[src/rtl/iq_pkg.sv]
// Shared types and default widths for the I/Q sample unpacker.
// The byte-swap feature is selected at build time with the IQ_BYTE_SWAP_EN macro.
package iq_pkg;

    localparam int IQ_DATA_W     = 16;
    localparam int IQ_FIFO_DEPTH = 8;
    localparam int IQ_CNT_W      = 16;
    localparam int IQ_RESYNC_W   = 8;

    // One complex sample at the default width
    typedef struct packed {
        logic [IQ_DATA_W-1:0] i;
        logic [IQ_DATA_W-1:0] q;
    } iq_pair_t;

    // Pairing state: waiting for an I word, or holding one and waiting for Q
    typedef enum logic {
        WAIT_I = 1'b0,
        HAVE_I = 1'b1
    } unpack_state_t;

endpackage

[src/rtl/iq_sample_unpacker_if.sv]
// Sample stream bundle: interleaved word input (no backpressure) and
// valid/ready paired output. slave = unpacker side, master = source/sink side.
interface iq_sample_unpacker_if #(
    parameter int DATA_W = 16
) ();

    logic              in_valid;
    logic [DATA_W-1:0] in_word;
    logic              in_sync;
    logic              out_valid;
    logic              out_ready;
    logic [DATA_W-1:0] i_out;
    logic [DATA_W-1:0] q_out;

    modport slave (
        input  in_valid, in_word, in_sync, out_ready,
        output out_valid, i_out, q_out
    );

    modport master (
        output in_valid, in_word, in_sync, out_ready,
        input  out_valid, i_out, q_out
    );

endinterface

[src/rtl/iq_sync_fifo.sv]
// Show-ahead synchronous FIFO of arbitrary packed elements.
// A push into a full FIFO is accepted when a pop happens in the same cycle.
// Pointers wrap naturally, so DEPTH must be a power of 2.
module iq_sync_fifo
    import iq_pkg::*;
#(
    parameter type T     = iq_pair_t,
    parameter int  DEPTH = IQ_FIFO_DEPTH
) (
    input  logic                     clk,
    input  logic                     reset,
    input  logic                     push,
    input  T                         push_data,
    input  logic                     pop,
    output logic                     can_push,
    output logic                     empty,
    output T                         head,
    output logic [$clog2(DEPTH):0]   level
);

    localparam int AW = $clog2(DEPTH);
    localparam int LW = AW + 1;

    T              mem [DEPTH];
    logic [AW-1:0] wr_ptr_reg;
    logic [AW-1:0] rd_ptr_reg;
    logic [LW-1:0] level_reg;
    logic          do_push;
    logic          do_pop;

    assign empty    = (level_reg == '0);
    assign do_pop   = pop && !empty;
    assign can_push = (level_reg != LW'(DEPTH)) || do_pop;
    assign do_push  = push && can_push;
    assign level    = level_reg;

    // Storage write; contents need no reset because level gates visibility
    always_ff @(posedge clk) begin
        if (do_push) begin
            mem[wr_ptr_reg] <= push_data;
        end
    end

    // Pointers and occupancy; a simultaneous push and pop leaves level unchanged
    always_ff @(posedge clk or negedge reset) begin
        if (!reset) begin
            wr_ptr_reg <= '0;
            rd_ptr_reg <= '0;
            level_reg  <= '0;
        end else begin
            if (do_push) wr_ptr_reg <= wr_ptr_reg + AW'(1);
            if (do_pop)  rd_ptr_reg <= rd_ptr_reg + AW'(1);
            case ({do_push, do_pop})
                2'b10:   level_reg <= level_reg + LW'(1);
                2'b01:   level_reg <= level_reg - LW'(1);
                default: level_reg <= level_reg;
            endcase
        end
    end

    // Show-ahead head; forced to zero when nothing is stored
    always_comb begin
        head = '0;
        if (!empty) head = mem[rd_ptr_reg];
    end

endmodule

[src/rtl/iq_sample_unpacker.sv]
// Pairs a free-running interleaved I/Q word stream into complex samples,
// buffers them in a small FIFO and counts dropped pairs and resyncs.
// Define IQ_BYTE_SWAP_EN to exchange the two bytes of every input word
// (requires DATA_W = 16).
module iq_sample_unpacker
    import iq_pkg::*;
#(
    parameter int DATA_W     = IQ_DATA_W,
    parameter int FIFO_DEPTH = IQ_FIFO_DEPTH,
    parameter int CNT_W      = IQ_CNT_W
) (
    input  logic                          clk,
    input  logic                          reset,
    iq_sample_unpacker_if.slave           bus,
    output logic [$clog2(FIFO_DEPTH):0]   fifo_level,
    output logic [CNT_W-1:0]              overflow_cnt,
    output logic [IQ_RESYNC_W-1:0]        resync_cnt
);

    typedef struct packed {
        logic [DATA_W-1:0] i;
        logic [DATA_W-1:0] q;
    } pair_t;

    unpack_state_t          st_reg, st_next;
    logic [DATA_W-1:0]      i_hold_reg, i_hold_next;
    logic [DATA_W-1:0]      word;
    logic                   q_arrived;
    logic                   resync;
    logic                   can_push;
    logic                   drop;
    logic                   fifo_empty;
    pair_t                  push_pair;
    pair_t                  head_pair;
    logic [CNT_W-1:0]       overflow_cnt_reg;
    logic [IQ_RESYNC_W-1:0] resync_cnt_reg;

`ifdef IQ_BYTE_SWAP_EN
    assign word = {bus.in_word[7:0], bus.in_word[15:8]};
`else
    assign word = bus.in_word;
`endif

    // Pairing decisions: latch I, complete a pair on Q, or restart on sync
    always_comb begin
        st_next     = st_reg;
        i_hold_next = i_hold_reg;
        q_arrived   = 1'b0;
        resync      = 1'b0;
        if (bus.in_valid) begin
            case (st_reg)
                WAIT_I: begin
                    i_hold_next = word;
                    st_next     = HAVE_I;
                end
                HAVE_I: begin
                    if (bus.in_sync) begin
                        i_hold_next = word;
                        resync      = 1'b1;
                    end else begin
                        q_arrived = 1'b1;
                        st_next   = WAIT_I;
                    end
                end
                default: st_next = WAIT_I;
            endcase
        end
    end

    // Pairing state and pending I word
    always_ff @(posedge clk or negedge reset) begin
        if (!reset) begin
            st_reg     <= WAIT_I;
            i_hold_reg <= '0;
        end else begin
            st_reg     <= st_next;
            i_hold_reg <= i_hold_next;
        end
    end

    assign push_pair = '{i: i_hold_reg, q: word};
    assign drop      = q_arrived && !can_push;

    iq_sync_fifo #(
        .T     (pair_t),
        .DEPTH (FIFO_DEPTH)
    ) u_fifo (
        .clk       (clk),
        .reset     (reset),
        .push      (q_arrived),
        .push_data (push_pair),
        .pop       (bus.out_ready),
        .can_push  (can_push),
        .empty     (fifo_empty),
        .head      (head_pair),
        .level     (fifo_level)
    );

    // Saturating debug counters, cleared only by reset
    always_ff @(posedge clk or negedge reset) begin
        if (!reset) begin
            overflow_cnt_reg <= '0;
            resync_cnt_reg   <= '0;
        end else begin
            if (drop && (overflow_cnt_reg != '1))
                overflow_cnt_reg <= overflow_cnt_reg + CNT_W'(1);
            if (resync && (resync_cnt_reg != '1))
                resync_cnt_reg <= resync_cnt_reg + IQ_RESYNC_W'(1);
        end
    end

    assign bus.out_valid = !fifo_empty;
    assign bus.i_out     = head_pair.i;
    assign bus.q_out     = head_pair.q;
    assign overflow_cnt  = overflow_cnt_reg;
    assign resync_cnt    = resync_cnt_reg;

endmodule

[src/flat_wrapper.sv]
// flat-port wrapper written by rule: the top's interface ports become plain ports
module iq_sample_unpacker_flat import iq_pkg::*;
#(
    parameter int DATA_W     = IQ_DATA_W,
    parameter int FIFO_DEPTH = IQ_FIFO_DEPTH,
    parameter int CNT_W      = IQ_CNT_W
)
  (clk, reset, fifo_level, overflow_cnt, resync_cnt, bus_in_valid, bus_in_word, bus_in_sync, bus_out_ready, bus_out_valid, bus_i_out, bus_q_out);
  iq_sample_unpacker_if #(.DATA_W(DATA_W)) bus_i ();
  input  logic clk;
  input  logic reset;
  output logic [$clog2(FIFO_DEPTH):0] fifo_level;
  output logic [CNT_W-1:0] overflow_cnt;
  output logic [IQ_RESYNC_W-1:0] resync_cnt;
  input wire logic [$bits(bus_i.in_valid)-1:0] bus_in_valid;
  input wire logic [$bits(bus_i.in_word)-1:0] bus_in_word;
  input wire logic [$bits(bus_i.in_sync)-1:0] bus_in_sync;
  input wire logic [$bits(bus_i.out_ready)-1:0] bus_out_ready;
  output wire logic [$bits(bus_i.out_valid)-1:0] bus_out_valid;
  output wire logic [$bits(bus_i.i_out)-1:0] bus_i_out;
  output wire logic [$bits(bus_i.q_out)-1:0] bus_q_out;
  assign bus_i.in_valid = bus_in_valid;
  assign bus_i.in_word = bus_in_word;
  assign bus_i.in_sync = bus_in_sync;
  assign bus_i.out_ready = bus_out_ready;
  assign bus_out_valid = bus_i.out_valid;
  assign bus_i_out = bus_i.i_out;
  assign bus_q_out = bus_i.q_out;
  iq_sample_unpacker #(.DATA_W(DATA_W), .FIFO_DEPTH(FIFO_DEPTH), .CNT_W(CNT_W)) u_core (.clk(clk), .reset(reset), .bus(bus_i), .fifo_level(fifo_level), .overflow_cnt(overflow_cnt), .resync_cnt(resync_cnt));
endmodule
[config.mk]
export PLATFORM = asap7
export DESIGN_NAME = iq_sample_unpacker_flat
export DESIGN_NICKNAME = d
export VERILOG_FILES = /design/src/rtl/iq_pkg.sv /design/src/rtl/iq_sample_unpacker_if.sv /design/src/rtl/iq_sync_fifo.sv /design/src/rtl/iq_sample_unpacker.sv /design/src/flat_wrapper.sv
export SDC_FILE = /design/constraint.sdc
export NUM_CORES = 1
export LEC_CHECK = 0
export BUFFER_PORTS_ARGS = -buffer_cell BUFx2_ASAP7_75t_R
export CAP_MARGIN = 20
export CELL_PAD_IN_SITES_DETAIL_PLACEMENT = 1
export CELL_PAD_IN_SITES_GLOBAL_PLACEMENT = 1
export CORE_UTILIZATION = 30
export CORNER = TC
export CTS_CLUSTER_SIZE = 24
export DETAILED_ROUTE_END_ITERATION = 8
export PLACE_DENSITY_LB_ADDON = 0.08
export SLEW_MARGIN = 20
export SYNTH_ARGS = -nofsm -noshare
export SYNTH_HDL_FRONTEND = slang
export SYNTH_HIERARCHICAL = 1
export SYNTH_MINIMUM_KEEP_SIZE = 0
export SYNTH_SLANG_ARGS = --single-unit
[constraint.sdc]
# times in ps, capacitances in fF
create_clock -name clk -period 840 [get_ports clk]
set_input_delay 84 -clock clk [delete_from_list [all_inputs] [get_ports clk]]
set_output_delay 84 -clock clk [all_outputs]
set_load 2 [all_outputs]
==> reports/results.txt, run 1 <==
# diodes: 0
Worst setup EP type: primary output
Crit-path max FO: 32
Final Max Tran Viols: 0
CTS tree: done
Max Root-Sink Buffers: 3
CTS clock-pin slew for the worst setup and hold paths: 16 ps
Critical Path Start Type: register
Pre-Repair DR Iteration Count: 4
Fill cell count: 4099
Final Core Density: 32.4%
Number of DRC markers in iteration 0: 316
Max reg flops: 256
Die area: 834 sq um
Tcrit/Tclk final: 68.5%
Row count: 99
Antenna Nets Post-Route: 0
Sequential fraction of the synthesis area: 43.3%
I/O Pins: 82
Final WS setup: 265 ps
Skew-Pair Late Insertion Delay: 92 ps
GP Congestion: 0.532
Unique masters post-synth: 36
Status: completed
PostCTS Resize Cnt: 0
Die width: 28.9 um
Clock period minus worst slack: 575 ps
Clock tree root driver cell: BUFx8
DP HPWL: 3.66 mm
Yosys warns: 34
Vias in the first global route: 14400
Vias per cell: 7.47
Share of layout cells above drive strength 1: 20.6%
Remaining DRCs: 0
Cells after Synth: 1764
Delay-heaviest family, CP: simple AND/OR/NAND/NOR gates
Peak VDD IR: 0.00317 V
Critical Path RT: 756 ps
Yosys top cell area share: 34.4%
Setup Skew: 9.56 ps
Commonest non-fill, non-tap cell in the layout: AO21x1
Setup WS pre-CTS: 277 ps
CP Cell Sequence: AND2x2, AOI22x1, AND3x1, BUFx2
Total GRT Usage: 8.75%
Lkg Pwr: 0.189 uW
Post-route setup TNS: 0 ps
Worst Tran Pin Value: 249 ps
Port buffer count: 81
Crit-path slowest cell: DFFASRHQNx1
Largest net degree at the start of global routing: 194
DRT Wirelength: 6.20 mm
WL/cell: 3.00 um
Multi-input gate area: 99.2 sq um
Reg area: 94.0 sq um
Final setup viols: 0
Most frequent cells in the layout: 292 x AO21x1, 279 x INVx1, 256 x DFFHQNx1
Synth area leader: DFFHQNx1
Cts bufs inserted: 20
Largest stage delay, worst path: 130 ps
Buf/Inv on CP: 1
Setup bufs post-CTS: 0
Area Growth Syn to Fin: 7.31%
Rel. slew slack: 22.2%
Hold buffers post-CTS: 0
Global-route wire length before repair: 8.97 mm
Synthesized area per cell: 0.123 sq um
Starting density of the core: 30.2%
Core area: 717 sq um
Crit path kind: reg -> out
Synthesis-stage register bit count: 307
DR vias: 15400
Die Y: 28.9 um
Nets: 1825
Max_cap viols: 0
Synthesized area: 217 sq um
Arr. time, crit path: 491 ps
F_max: 1.74 GHz
CTS Sinks: 307
Worst hold path class: in -> reg
Final hold viol count: 0
Pwr dens: 9970 nW/um^2
Main area contributors after synthesis: DFFHQNx1 34%, AO21x1 12%, DFFASRHQNx1 8.9%
GRT Residual Overflow: 0
RSZ-0062 raised after global routing: no
H-tree Lvls: 1
-- worst paths after layout --
path                                             startpoint                      end  slack, ps  depth (start not counted)
worst max-delay path            u_core/u_fifo/rd_ptr_reg[2]             bus_q_out[5]        265                          4
worst min-delay path                           bus_in_valid            u_core/st_reg         28                          3
worst max register to register  u_core/u_fifo/wr_ptr_reg[2]  u_core/u_fifo/mem[5][5]        273                          5
worst min register to register      u_core/overflow_cnt[10]  u_core/overflow_cnt[10]         60                          1
max in group asynchronous                             reset     u_core/resync_cnt[7]        757                          2
min in group asynchronous                             reset   u_core/overflow_cnt[8]         37                          2
-- layer usage --
| metal | up-vias | global-route usage (%) | wire (um) | part of all wire [%] |
|---|---|---|---|---|
| M6 | 0 | 0 | 0 | 0 |
| M7 | - | 0 | 0 | 0 |
| M5 | 0 | 1.01 | 91 | 1.5 |
| M2 | 8965 | 22.1 | 2860 | 46 |
| M1 | 5892 | - | - | - |
| M4 | 78 | 1.48 | 278 | 4.5 |
| M3 | 489 | 17.8 | 2970 | 48 |
-- power by group --
group          total (uW)  leakage (uW)  internal [uW]  switching (uW)
Clock                 357        0.0123            190             167
Sequential            878        0.0673            760             118
Combinational        1080         0.110            518             567
Total                2320         0.189           1470             852
-- logic make-up (layout without fill, tap and decap cells) --
kind of cell               Yosys count  in the layout  synth area share, %
AOI/OAI and AO/OA                  458            458                 20.8
xor gates and xnor gates            18             18                 1.34
adders and majority gates            1              1               0.0941
buffers and inverters              421            425                 10.9
DFF                                307            307                 43.3
other                                2             51               0.0403
and+or+nand+nor                    557            557                 23.5
-- worst reg2reg max path, delay by kind of cell (launching register included) --
| kind | cells | stage delay (ps) |
|---|---|---|
| buffers and inverters | 2 | 176 |
| AND/OR/NAND/NOR | 2 | 203 |
| flip-flops | 1 | 131 |
| AO/OA/AOI/OAI | 1 | 45 |
-- Yosys cell counts --
| cell | instances |
|---|---|
| AND2x2 | 78 |
| AND3x1 | 198 |
| AND4x1 | 68 |
| AND5x1 | 2 |
| AO21x1 | 292 |
| AO21x2 | 48 |
| AOI21x1 | 3 |
| AOI221x1 | 1 |
| AOI22x1 | 33 |
| BUFx12f | 1 |
| BUFx2 | 106 |
| BUFx3 | 21 |
| BUFx6f | 9 |
| DFFASRHQNx1 | 51 |
| DFFHQNx1 | 256 |
| FAx1 | 1 |
| INVx1 | 281 |
| INVx2 | 3 |
| NAND2x1 | 75 |
| NAND2x2 | 1 |
| NAND3x1 | 1 |
| NAND3x2 | 2 |
| NOR2x1 | 55 |
| NOR3x1 | 3 |
| OA211x2 | 67 |
| OA21x2 | 7 |
| OAI21x1 | 7 |
| OR2x2 | 9 |
| OR2x6 | 1 |
| OR3x1 | 47 |
| OR4x1 | 13 |
| OR5x1 | 4 |
| TIEHIx1 | 2 |
| XNOR2x1 | 2 |
| XNOR2x2 | 14 |
| XOR2x2 | 2 |
-- cell type report --
class | count | area share [%]
sequential | 307 | 40.4
clock inverter | 8 | 0.269
timing repair buffer | 105 | 4.07
inverter | 284 | 5.37
multi-input combinational | 1034 | 42.6
tie | 51 | 0.959
clock buffer | 28 | 3.22
tap | 248 | 3.11
-- stage by stage --
stage	cells	hold WS (ps)	cell area (sq um)	power (uW)
detailed placement	2025	60.3	223	1970
CTS	2061	19.8	231	2330
global placement	2021	60.9	223	1970
finish	2065	27.9	233	2320
global route	2065	22.8	233	2410
floorplan	1813	56.7	219	1760
No activity file was read; power rests on OpenSTA's default activity.
==> run 2, diff against run 1 <==
- clock period: 840 -> 530 ps (I/O delays scaled with it)
==> reports/results.txt, run 2 (synthesized netlist as in run 1, its figures left out) <==
Status: completed
Core area: 717 sq um (unchanged)
Final setup viols: 0 (unchanged)
Antenna Nets Post-Route: 0 (unchanged)
Skew-Pair Late Insertion Delay: 91 ps (about the same)
GP Congestion: 0.536 (+0.88%)
CTS Sinks: 307 (unchanged)
Worst hold path class: in -> async
Tcrit/Tclk final: 96.1%
Worst setup EP type: primary output
WL/cell: 2.96 um (-1.2%)
DRT Wirelength: 6.20 mm (about the same)
Post-route setup TNS: 0 ps (unchanged)
Worst setup path start: u_core/u_fifo/rd_ptr_reg[0]
Arr. time, crit path: 456 ps (-35 ps)
Critical Path RT: 477 ps (-279 ps)
WL M3: 3.05 mm (+2.6%)
Crit-path slowest cell: DFFASRHQNx1
Vias in the first global route: 14600 (+1.4%)
F_max: 1.96 GHz
Port buffer count: 81 (unchanged)
Crit-path max FO: 71 (+120%)
CTS clock-pin slew for the worst setup and hold paths: 16 ps (about the same)
Worst Tran Pin Value: 235 ps (-13.6 ps)
R2r startpoint: u_core/st_reg
Vias per cell: 7.48 (+0.20%)
Crit path to: bus_i_out[0]
Number of DRC markers in iteration 0: 268 (-15%)
Share of layout cells above drive strength 1: 21.7% (+1.0 points)
Final Max Tran Viols: 0 (unchanged)
M2 WL: 2.76 mm (-3.3%)
Worst reg2reg path depth: 6 (+1)
Lkg Pwr: 0.191 uW (+0.91%)
Die width: 28.9 um (unchanged)
R2r setup slk: 150 ps (-123 ps)
Total GRT Usage: 8.78% (+0.032 points)
Die Y: 28.9 um (unchanged)
Setup Skew: 8.80 ps (-0.760 ps)
Max_cap viols: 0 (unchanged)
M4 wire len: 304 um (+9.4%)
I/O Pins: 82 (unchanged)
Nets: 1851 (+1.4%)
Setup bufs post-CTS: 0 (unchanged)
Global-route wire length before repair: 9.04 mm (+0.78%)
Largest net degree at the start of global routing: 194 (unchanged)
Remaining DRCs: 0 (unchanged)
DR vias: 15600 (+1.4%)
Critical Path Start Type: register
Cts bufs inserted: 20 (unchanged)
Area Growth Syn to Fin: 8.12%
Clock tree root driver cell: BUFx8
R2R Path End: u_core/u_fifo/mem[5][17]
Clock period minus worst slack: 509 ps
Pwr dens: 15700 nW/um^2 (+58%)
# diodes: 0 (unchanged)
Crit path kind: reg -> out
Starting density of the core: 30.2% (unchanged)
Most frequent cells in the layout: 292 x AO21x1, 280 x INVx1, 256 x DFFHQNx1
Rel. slew slack: 26.5% (+4.2 points)
DP HPWL: 3.72 mm (+1.5%)
Max Root-Sink Buffers: 3 (unchanged)
CTS tree: done
Row count: 99 (unchanged)
Pre-Repair DR Iteration Count: 3 (-1)
Peak VDD IR: 0.00559 V (+76%)
H-tree Lvls: 1 (unchanged)
Max reg flops: 256 (unchanged)
RSZ-0062 raised after global routing: no
CP Cell Sequence: BUFx10, BUFx24, AND2x2, AO21x1, AOI22x1, AND3x1, BUFx2
Largest stage delay, worst path: 69 ps (-62 ps)
Final Core Density: 32.7% (+0.25 points)
Commonest non-fill, non-tap cell in the layout: AO21x1
GRT Residual Overflow: 0 (unchanged)
Die area: 834 sq um (unchanged)
Final hold viol count: 0 (unchanged)
## run 2: timing repair
| action | 4_1_cts | 5_1_grt |
|---|---|---|
| gates resized for setup | 0 | 0 |
| endpoints found under the hold margin | 24 | 0 |
| hold buffers | 16 | 0 |
## run 2: power by group
group	switching, uW	internal, uW
logic	901	823
clock network	259	319
registers	180	1200
## run 2: metrics by stage
step                      hold slack, ps  area (sq um)  setup WS [ps]  total power [uW]  std cells
after floorplan                     31.8           219            173              2790       1813
after global placement              59.7           224            152              3130       2037
after detailed placement            60.5           224            150              3130       2037
after CTS                           2.74           234           50.8              3710       2088
after global routing                4.00           234           9.22              3840       2090
final                               2.46           234           20.7              3690       2090
## run 2: area by class of cell
| class | instances | area (sq um) |
|---|---|---|
| Fill cell | 4124 | 483 |
| Multi-Input combinational cell | 1034 | 99.2 |
| Sequential cell | 307 | 94.0 |
| Inverter | 284 | 12.5 |
| Timing Repair Buffer | 131 | 11.0 |
| Clock buffer | 32 | 8.09 |
| Tap cell | 248 | 7.23 |
| Tie cell | 51 | 2.23 |
| Clock inverter | 3 | 0.219 |
## run 2: worst min path at each step
stage / depth (start not counted) / start / endpoint / slack, ps
after floorplan: 0 / reset / u_core/i_hold_reg[0] / 32
after global placement: 1 / u_core/overflow_cnt[10] / u_core/overflow_cnt[10] / 60
after detailed placement: 1 / u_core/overflow_cnt[15] / u_core/overflow_cnt[15] / 60
after CTS: 2 / bus_in_word[1] / u_core/u_fifo/mem[0][1] / 3
after global routing: 2 / bus_in_word[1] / u_core/i_hold_reg[1] / 4
final: 2 / reset / u_core/overflow_cnt[8] / 2
## run 2: worst max-delay path: cells and delay by family (launching register included)
family | cells | cell delay, ps
flops | 1 | 69
simple gates | 2 | 76
compound gates | 2 | 41
buf+inv | 3 | 119
## run 2: per-layer routing
metal	vias to the layer above	global-route usage, %	share of wire (%)
M1	5943	-	-
M2	9069	21.7	45
M3	551	18.4	49
M4	79	1.36	4.9
M5	0	1.03	1.3
M6	0	0	0
M7	-	0	0
